File: src/rtl/fetch_sequencer.sv
// Instruction fetch sequencer: IDLE -> FETCH -> DECODE -> EXEC loop with PC and IR.
// Optional HALT on opcode 111 is enabled by defining FETCH_HALT_EN.
module fetch_sequencer (
    input  logic       clk_i,
    input  logic       rst_i,
    input  logic       run_i,
    output logic       imem_req_o,
    output logic [4:0] imem_addr_o,
    input  logic       imem_ack_i,
    input  logic [7:0] imem_data_i,
    output logic [2:0] op_o,
    output logic [4:0] arg_o,
    output logic       ex_o,
    input  logic       jmp_i,
    input  logic       z_i,
    input  logic       c_i,
    output logic [4:0] pc_o,
    output logic       halt_o
);

    typedef enum logic [2:0] {
        S_IDLE   = 3'd0,
        S_FETCH  = 3'd1,
        S_DECODE = 3'd2,
`ifdef FETCH_HALT_EN
        S_HALT   = 3'd4,
`endif
        S_EXEC   = 3'd3
    } state_t;

    state_t     state_r;
    state_t     state_nx_s;
    logic [4:0] pc_r;
    logic [4:0] pc_nx_s;
    logic [7:0] ir_r;
    logic [7:0] ir_nx_s;
    logic       jump_s;
    logic       req_r;
    logic       ex_r;
    logic       halt_r;

    // Next-state, next-PC and instruction-register load decisions
    always_comb begin
        state_nx_s = state_r;
        pc_nx_s    = pc_r;
        ir_nx_s    = ir_r;
        jump_s     = jmp_i && ((ir_r[7:5] == 3'b100) ||
                               ((ir_r[7:5] == 3'b101) && z_i) ||
                               ((ir_r[7:5] == 3'b110) && c_i));
        case (state_r)
            S_IDLE: begin
                if (run_i) begin
                    state_nx_s = S_FETCH;
                end else begin
                    state_nx_s = S_IDLE;
                end
            end
            S_FETCH: begin
                if (imem_ack_i) begin
                    ir_nx_s    = imem_data_i;
                    state_nx_s = S_DECODE;
                end else begin
                    state_nx_s = S_FETCH;
                end
            end
            S_DECODE: begin
                state_nx_s = S_EXEC;
            end
            S_EXEC: begin
`ifdef FETCH_HALT_EN
                if (ir_r[7:5] == 3'b111) begin
                    state_nx_s = S_HALT;
                end else begin
`endif
                    pc_nx_s    = jump_s ? ir_r[4:0] : (pc_r + 5'd1);
                    state_nx_s = run_i ? S_FETCH : S_IDLE;
`ifdef FETCH_HALT_EN
                end
`endif
            end
`ifdef FETCH_HALT_EN
            S_HALT: begin
                state_nx_s = S_HALT;
            end
`endif
            default: begin
                state_nx_s = S_IDLE;
            end
        endcase
    end

    // State, PC, IR and the registered strobes derived from the next state
    always_ff @(posedge clk_i or posedge rst_i) begin
        if (rst_i) begin
            state_r <= S_IDLE;
            pc_r    <= 5'd0;
            ir_r    <= 8'd0;
            req_r   <= 1'b0;
            ex_r    <= 1'b0;
            halt_r  <= 1'b0;
        end else begin
            state_r <= state_nx_s;
            pc_r    <= pc_nx_s;
            ir_r    <= ir_nx_s;
            req_r   <= (state_nx_s == S_FETCH);
            ex_r    <= (state_nx_s == S_EXEC);
`ifdef FETCH_HALT_EN
            halt_r  <= (state_nx_s == S_HALT);
`else
            halt_r  <= 1'b0;
`endif
        end
    end

    assign imem_req_o  = req_r;
    assign imem_addr_o = pc_r;
    assign op_o        = ir_r[7:5];
    assign arg_o       = ir_r[4:0];
    assign ex_o        = ex_r;
    assign pc_o        = pc_r;
    assign halt_o      = halt_r;

endmodule

File: config.mk
export PLATFORM = asap7
export DESIGN_NAME = fetch_sequencer
export DESIGN_NICKNAME = d
export VERILOG_FILES = /design/src/rtl/fetch_sequencer.sv
export SDC_FILE = /design/constraint.sdc
export NUM_CORES = 1
export LEC_CHECK = 0
export BUFFER_PORTS_ARGS = -buffer_cell BUFx2_ASAP7_75t_R
export CAP_MARGIN = 20
export CORE_MARGIN = 1.5
export CORE_UTILIZATION = 38
export CORNER = TC
export DETAILED_ROUTE_END_ITERATION = 7
export PLACE_DENSITY = 0.64
export REMOVE_ABC_BUFFERS = 1
export SLEW_MARGIN = 20
export SYNTH_ARGS = -nofsm -noshare
export SYNTH_HDL_FRONTEND = slang
export SYNTH_SLANG_ARGS = --single-unit
export TNS_END_PERCENT = 5
File: constraint.sdc
# times in ps, capacitances in fF
create_clock -name clk_i -period 400 [get_ports clk_i]
set_clock_uncertainty 20 [all_clocks]
set_input_delay 0 -clock clk_i [delete_from_list [all_inputs] [get_ports clk_i]]
set_output_delay 0 -clock clk_i [all_outputs]
set_load 2 [all_outputs]
==> impl_metrics.json, run 1 <==
{
  "core_area_um2": 35.9,
  "dpl_cell_area_um2": 17.6,
  "grt_max_degree": 18,
  "drive_gt1_frac": 0.492,
  "grt_pass1_vias": 1160,
  "drtAntennaViolNets": 0,
  "die_area_um2": 82.5,
  "die_x_um": 9.08,
  "dpl.hpwl_um": 215,
  "required_ps": 408,
  "setup_viol": 0,
  "rr_worst_depth": 5,
  "post-route-period-util": 0.741,
  "ctsHoldBuffers": 31,
  "period_needed_ps": 296,
  "nFillCells": 189,
  "relSlewSlack": 0.537,
  "globalplace.congestion": 0.475,
  "rows": 22,
  "internal_power_uw": 169,
  "vias": 1132,
  "clk_pin_slew_ps": 30,
  "critPathKind": "register to register",
  "clock-sinks": 17,
  "final_util": 0.560,
  "ctsLongestPathBuffers": 2,
  "setup_tns_ps": 0,
  "worstHoldStart": "jmp_i",
  "yosysUniqueCellTypes": 23,
  "r2r_end": "ir_r[4]",
  "clock_latency_ps": 44,
  "cp.buffers_inverters": 2,
  "die_h_um": 9.08,
  "critical_path.max_stage_delay_ps": 87,
  "ys_top_cells_by_count": "DFFASRHQNx1, INVx1, NAND2x1, OA21x2, OR3x1",
  "outcome": "complete, no violations",
  "hold_depth": 5,
  "wl_per_cell_um": 1.29,
  "htree_levels": 1,
  "place_ws_ps": 126,
  "max_freq_mhz": 3370,
  "tightest_slew_ps": 148,
  "path_cells": "INVx3 -> OR3x1 -> NAND2x1 -> OA21x2 -> BUFx2",
  "wl_m3_um": 149,
  "ys_ff_latch": 17,
  "powerDensity_nw_per_um2": 14200,
  "seqCellArea_um2": 6.44,
  "ys_seq_area_frac": 0.459,
  "syn_area_per_cell_um2": 0.135,
  "yosysTopAreaCellShare": 0.459,
  "p_switching_uw": 116,
  "numPortBuffers": 34,
  "multi_input_area_um2": 5.67,
  "cp_top_family": "simple AND/OR/NAND/NOR gates",
  "grt.total_usage": 0.0462,
  "area_growth_pct": 43.1,
  "r2r_start": "state_r[1]",
  "start_util": 0.391,
  "whs_ps": 3.02,
  "maxCapViolations": 0,
  "drc": 0,
  "postCtsSetupRepairBufs": 0,
  "cts.repair.resized": 0,
  "switching_share": 0.406,
  "grt_overflow": 0,
  "io_pins": 36,
  "final_area_um2": 20.1,
  "root_buffer": "BUFx2",
  "hold_path_class": "input port to register",
  "synth_area_leaders": "DFFASRHQNx1, NAND2x1, OA21x2",
  "pwr-share-clk": 0.089,
  "end_kind": "register",
  "nets": 195,
  "cp_data_arrival_time_ps": 304,
  "drt-initial-drc-count": 20,
  "ys_warn_count": 1,
  "cts_buffers": 3,
  "viasPerCell": 5.08,
  "n_antenna_cell": 0,
  "wl_m4_um": 23,
  "yosys.area.top_type": "DFFASRHQNx1",
  "min_to": "imem_addr_o[1]",
  "syn_area_um2": 14.1,
  "peakVddDrop_mv": 3.33,
  "syn_inst": 104,
  "drv_slew": 0,
  "seqPwrFrac": 0.381,
  "comb_power_share": 0.530,
  "cts_tree": "done",
  "grt_pass1_wl_um": 486,
  "dr.pass1.iters": 3,
  "cp_slowest_cell": "DFFASRHQNx1",
  "wl_m2_um": 91,
  "power.leakage_uw": 0.0134,
  "synthFlopType": "DFFASRHQNx1",
  "wl_um": 287,
  "rsz0062_at_grt": "no",
  "hold_viol_final": 0,
  "crit_fanout": 17,
  "postSynth.asyncResetShare": 1.00,
  "crit_path_start_kind": "register",
  "r2r_slack_ps": 104,
  "setup_ws_ps": 104
}
placed cells by master, fill, tap and decap left out:
cell / instances
BUFx2: 69
INVx1: 17
DFFASRHQNx1: 17
TIEHIx1: 17
NAND2x1: 11
OR3x1: 8
OA21x2: 8
AND2x2: 5
AOI21x1: 4
AND3x1: 4
AOI211x1: 4
AO21x1: 3
OR2x2: 2
INVx3: 2
OR4x1: 2
AND4x2: 1
NOR2x1: 1
NAND3x1: 1
OA211x2: 1
OAI21x1: 1
TIELOx1: 1
flip-flops by register name, summed over array words and instances (netlist names):
name         cells
ex_o             1
imem_req_o       1
ir_r             8
state_r          2
imem_addr_o      5
kinds of logic (layout without fill, tap and decap cells):
logic type	count (synthesis)	after routing	share of synthesized area
and+or+nand+nor	35	35	0.227
buffers and inverters	29	88	0.132
AOI/OAI and AO/OA	21	21	0.176
DFF	17	17	0.459
other	2	18	0.00622
power groups by stage:
stage | logic, uW | registers [uW] | clock network [uW]
4_1_cts | 152 | 109 | 25.8
5_1_grt | 160 | 111 | 26.6
6_report | 151 | 109 | 25.3
2_1_floorplan | 98.1 | 106 | 0
3_3_place_gp | 133 | 110 | 0
3_5_place_dp | 135 | 110 | 0
through the flow:
step / instances / power, uW
after global routing: 223 / 298
after detailed placement: 188 / 245
after CTS: 223 / 287
after global placement: 188 / 242
after floorplan: 110 / 204
final: 223 / 285
final cells by class:
cell class	instances	share of cell area
multi-input cells	56	0.282
flip-flops and latches	17	0.321
tie cells	18	0.0392
inverters	19	0.0442
clock buffers	4	0.0145
repair buffers	65	0.236
well taps	44	0.0638
tightest hold or removal path: stages:
cell	delay, ps
BUFx2	15
BUFx2	17
AND4x2	28
AOI21x1	13
AOI211x1	11
worst max-delay path by stage:
stage,start,to,slack [ps],cells past startpoint
after floorplan,state_r[1],ir_r[0],144,4
after global placement,state_r[1],ir_r[6],134,4
after detailed placement,state_r[1],ir_r[6],126,4
after CTS,state_r[1],ir_r[6],105,5
after global routing,state_r[1],ir_r[7],94,5
final,state_r[1],ir_r[4],104,5
per-layer routing:
metal,share of wire,global-route usage,vias up
M5,0.080,0.0256,0
M2,0.32,0.0882,595
M7,0,0,-
M4,0.080,0.0149,24
M1,-,-,457
M3,0.52,0.0968,56
M6,0,0,0
Note: power is estimated with default switching activity, not from simulation.
==> inputs of run 2 (changes only) <==
PLACE_DENSITY = 0.66   (was 0.64)
clock period = 249 ps   (was 400 ps; I/O delays follow)
==> run 2 against run 1 <==
- combinational power rose by 64%
- maximum frequency rose by 24%
- clock power rose by 62%
- via count fell by 0.27%
- largest power group unchanged
- non-clock buffer count rose by 7
- largest cell class unchanged
- highest routed layer unchanged
- critical path type unchanged
- final cell count rose by 3.1%
- cell area rose by 3.0%
- die area did not move
- setup slack got worse by 94 ps
==> impl_metrics.json, run 2 (same netlist as run 1, synthesis figures left out) <==
{
  "rsz0062_at_grt": "no",
  "cp_slowest_cell": "DFFASRHQNx1",
  "numPortBuffers": 34,
  "critPathKind": "register to register",
  "cts_tree": "done",
  "drv_slew": 0,
  "outcome": "complete, no violations",
  "rows": 22,
  "die_h_um": 9.08,
  "dpl_cell_area_um2": 18.1,
  "setup_tns_ps": 0,
  "worstHoldStart": "jmp_i",
  "grt_max_degree": 18,
  "grt.total_usage": 0.0474,
  "n_antenna_cell": 0,
  "crit_fanout": 9,
  "top_layer_used": "M5",
  "cts.repair.resized": 0,
  "drt-initial-drc-count": 11,
  "dpl.hpwl_um": 217,
  "wl_m4_um": 23,
  "grt_pass1_wl_um": 493,
  "nets": 202,
  "htree_levels": 1,
  "root_buffer": "BUFx2",
  "die_x_um": 9.08,
  "viasPerCell": 4.91,
  "peakVddDrop_mv": 4.82,
  "io_pins": 36,
  "hold_path_class": "input port to register",
  "layout_commonest_cell": "BUFx2",
  "wl_m3_um": 139,
  "setup_viol": 0,
  "power.leakage_uw": 0.0142,
  "required_ps": 266,
  "maxCapViolations": 0,
  "r2r_slack_ps": 10,
  "setup_ws_ps": 9.72,
  "crit_path_start_kind": "register",
  "final_util": 0.576,
  "clock-sinks": 17,
  "vias": 1129,
  "dr.pass1.iters": 2,
  "path_cells": "BUFx3 -> OR2x2 -> OR4x1 -> AOI21x1 -> AOI211x1",
  "largest_register_ffs": 8,
  "regMostFlops": "ir_r",
  "hold_viol_final": 0,
  "final_cell_mix": "BUFx2, INVx1, DFFASRHQNx1, TIEHIx1, NAND2x1",
  "ctsLongestPathBuffers": 2,
  "cts_buffers": 3,
  "whs_ps": 1.87,
  "start_util": 0.391,
  "r2r_start": "state_r[1]",
  "cp_data_arrival_time_ps": 257,
  "r2r_end": "imem_addr_o[2]",
  "globalplace.congestion": 0.475,
  "period_needed_ps": 239,
  "max_freq_mhz": 4180,
  "wl_per_cell_um": 1.23,
  "min_to": "imem_addr_o[2]",
  "hold_depth": 5,
  "core_area_um2": 35.9,
  "area_growth_pct": 47.3,
  "powerDensity_nw_per_um2": 21900,
  "relSlewSlack": 0.709,
  "post-route-period-util": 0.961,
  "critical_path.max_stage_delay_ps": 73,
  "grt_overflow": 0,
  "wl_m2_um": 96,
  "drive_gt1_frac": 0.511,
  "grt_pass1_vias": 1214,
  "nFillCells": 207,
  "final_area_um2": 20.7,
  "wl_um": 283,
  "clock_latency_ps": 44,
  "drc": 0,
  "rr_worst_depth": 5,
  "drtAntennaViolNets": 0,
  "die_area_um2": 82.5,
  "place_ws_ps": 13.7,
  "clk_pin_slew_ps": 30,
  "end_kind": "register",
  "tightest_slew_ps": 93.2
}
==> run 2: report_power, final <==
| group | total (uW) | internal [uW] | switching, uW |
|---|---|---|---|
| clock network | 40.9 | 16.4 | 24.5 |
| registers | 164 | 129 | 35.5 |
| logic | 248 | 124 | 123 |
==> run 2: how the worst max path moves through the flow <==
stage                          end        from  cells after the start
floorplan                  ir_r[0]  state_r[1]                      4
global placement    imem_addr_o[2]  state_r[1]                      5
detailed placement  imem_addr_o[2]  state_r[1]                      5
CTS                 imem_addr_o[2]  state_r[1]                      5
global route        imem_addr_o[2]  state_r[1]                      5
finish              imem_addr_o[2]  state_r[1]                      5
==> run 2: routing by layer <==
metal | vias to the layer above | global-route usage
M1 | 471 | -
M7 | - | 0
M2 | 587 | 0.0894
M4 | 23 | 0.0164
M3 | 48 | 0.0988
M5 | 0 | 0.0272
M6 | 0 | 0
==> run 2: layout make-up <==
cell class | instances | area (um2) | share of cell area
clock buffers | 4 | 0.292 | 0.0141
flip-flops and latches | 17 | 6.44 | 0.311
multi-input cells | 56 | 5.67 | 0.274
well taps | 44 | 1.28 | 0.0620
repair buffers | 72 | 5.34 | 0.258
inverters | 19 | 0.889 | 0.0430
tie cells | 18 | 0.787 | 0.0380
==> run 2: worst max-delay path, delay by kind of cell, from the launching register on <==
family / cells / cell delay [ps]
AOI/OAI and AO/OA: 2 / 28
buffers and inverters: 1 / 31
DFF: 1 / 73
and+or+nand+nor: 2 / 81
==> run 2: stage by stage <==
| stage | cells | total power (uW) |
|---|---|---|
| floorplan | 110 | 328 |
| global placement | 194 | 405 |
| detailed placement | 194 | 409 |
| CTS | 230 | 456 |
| global route | 230 | 474 |
| finish | 230 | 453 |
==> run 2: repair_timing <==
action | in CTS | in global routing
setup buffers | 0 | 0
hold buffers | 32 | 0
endpoints found under the hold margin | 32 | 0
==> inputs of run 3 (changes only) <==
PLACE_DENSITY = 0.64   (was 0.66)
clock period = 270 ps   (was 249 ps; I/O delays follow)
==> run 3 against run 2 <==
- sequential share of layout area is 0.58 points higher
- maximum frequency is 7.4% lower
- sequential power hardly changed
- critical path type unchanged
- highest routed layer unchanged
==> impl_metrics.json, run 3 (same netlist as run 1, synthesis figures left out) <==
{
  "outcome": "complete, no violations",
  "drive_gt1_frac": 0.497,
  "grt_pass1_wl_um": 487,
  "required_ps": 279,
  "io_pins": 36,
  "drtAntennaViolNets": 0,
  "grt_overflow": 0,
  "root_buffer": "BUFx2",
  "setup_viol": 0,
  "layout_commonest_cell": "BUFx2",
  "dpl.hpwl_um": 214,
  "vias": 1151,
  "grt_pass1_vias": 1159,
  "nets": 197,
  "drc": 0,
  "crit_path_start_kind": "register",
  "whs_ps": 1.56,
  "grt_max_degree": 18,
  "core_area_um2": 35.9,
  "start_util": 0.391,
  "tightest_slew_ps": 73.0,
  "cts_tree": "done",
  "r2r_slack_ps": 12,
  "area_growth_pct": 44.6,
  "rsz0062_at_grt": "no",
  "final_cell_mix": "BUFx2, INVx1, DFFASRHQNx1, TIEHIx1, NAND2x1",
  "wl_um": 285,
  "wl_per_cell_um": 1.27,
  "grt_busiest_layer": "M3",
  "ctsLongestPathBuffers": 2,
  "cts_buffers": 3,
  "numPortBuffers": 34,
  "htree_levels": 1,
  "maxCapViolations": 0,
  "crit_fanout": 17,
  "place_ws_ps": 26.5,
  "hold_path_class": "input port to register",
  "die_x_um": 9.08,
  "finalNonFillerCells": 225,
  "grt.m3_usage": 0.0976,
  "die_h_um": 9.08,
  "regMostFlops": "ir_r",
  "setup_tns_ps": 0,
  "largest_register_ffs": 8,
  "postCtsSetupRepairBufs": 0,
  "cp_data_arrival_time_ps": 268,
  "max_freq_mhz": 3870,
  "die_area_um2": 82.5,
  "globalRoutem2Util": 0.0902,
  "globalplace.congestion": 0.477,
  "peakVddDrop_mv": 5.35,
  "dr.pass1.iters": 2,
  "grt.total_usage": 0.0473,
  "power.leakage_uw": 0.0138,
  "relSlewSlack": 0.772,
  "rows": 22,
  "end_kind": "register",
  "powerDensity_nw_per_um2": 21000,
  "hold_viol_final": 0,
  "period_needed_ps": 258,
  "setup_ws_ps": 11.5,
  "clock-sinks": 17,
  "nFillCells": 213,
  "use_m4": 0.0154,
  "viasPerCell": 5.12,
  "clock_latency_ps": 44,
  "clk_pin_slew_ps": 29,
  "n_antenna_cell": 0,
  "dp_cells": 189,
  "drt-initial-drc-count": 11,
  "critPathKind": "register to register",
  "post-route-period-util": 0.957,
  "drv_slew": 0
}
[run 3: per-layer routing]
metal / routed length (um) / part of all wire / vias up
M7: 0 / 0 / -
M6: 0 / 0 / 0
M5: 22 / 0.077 / 0
M4: 22 / 0.077 / 27
M3: 148 / 0.52 / 58
M2: 93 / 0.33 / 605
M1: - / - / 461
[run 3: repair_timing]
item                                   CTS  global route
endpoints found under the hold margin   32             0
hold buffers                            32             0
resized for setup                        0             3
setup endpoints to repair                0             6
[run 3: final timing paths]
path	start	endpoint	depth (start not counted)
max reg2reg	state_r[1]	ir_r[4]	6
max	state_r[1]	ir_r[4]	6
min	jmp_i	imem_addr_o[4]	5
min reg2reg	imem_addr_o[4]	imem_addr_o[4]	1
max in group asynchronous	rst_i	ir_r[6]	6
min in group asynchronous	rst_i	ex_o	6
[run 3: critical path: stages (launching register included)]
cell	delay, ps
DFFASRHQNx1	86
INVx3	16
OR3x1	33
BUFx6f	26
NAND2x1	16
OA21x2	23
BUFx2	17
[run 3: final cells by class]
type,instances,area [um2],area share
clock buffer,4,0.292,0.0143
inverter,19,0.889,0.0438
multi-input combinational,56,5.67,0.279
sequential,17,6.44,0.317
tap,44,1.28,0.0631
tie,18,0.787,0.0387
timing repair buffer,67,4.96,0.244
[run 3: where the power goes]
group | switching [uW] | leakage, uW | total [uW] | internal (uW)
clock | 23.1 | 0.000273 | 38.2 | 15.1
combinational | 108 | 0.0105 | 228 | 120
sequential | 41.8 | 0.00299 | 161 | 119
[run 3: metrics by stage]
step                      power, uW  instance area [um2]   util
after detailed placement        364                 17.6  0.491
after global placement          361                 17.6  0.491
after floorplan                 303                 13.8      -
after global routing            446                 20.3  0.566
final                           427                 20.3  0.566
after CTS                       426                 20.3  0.564
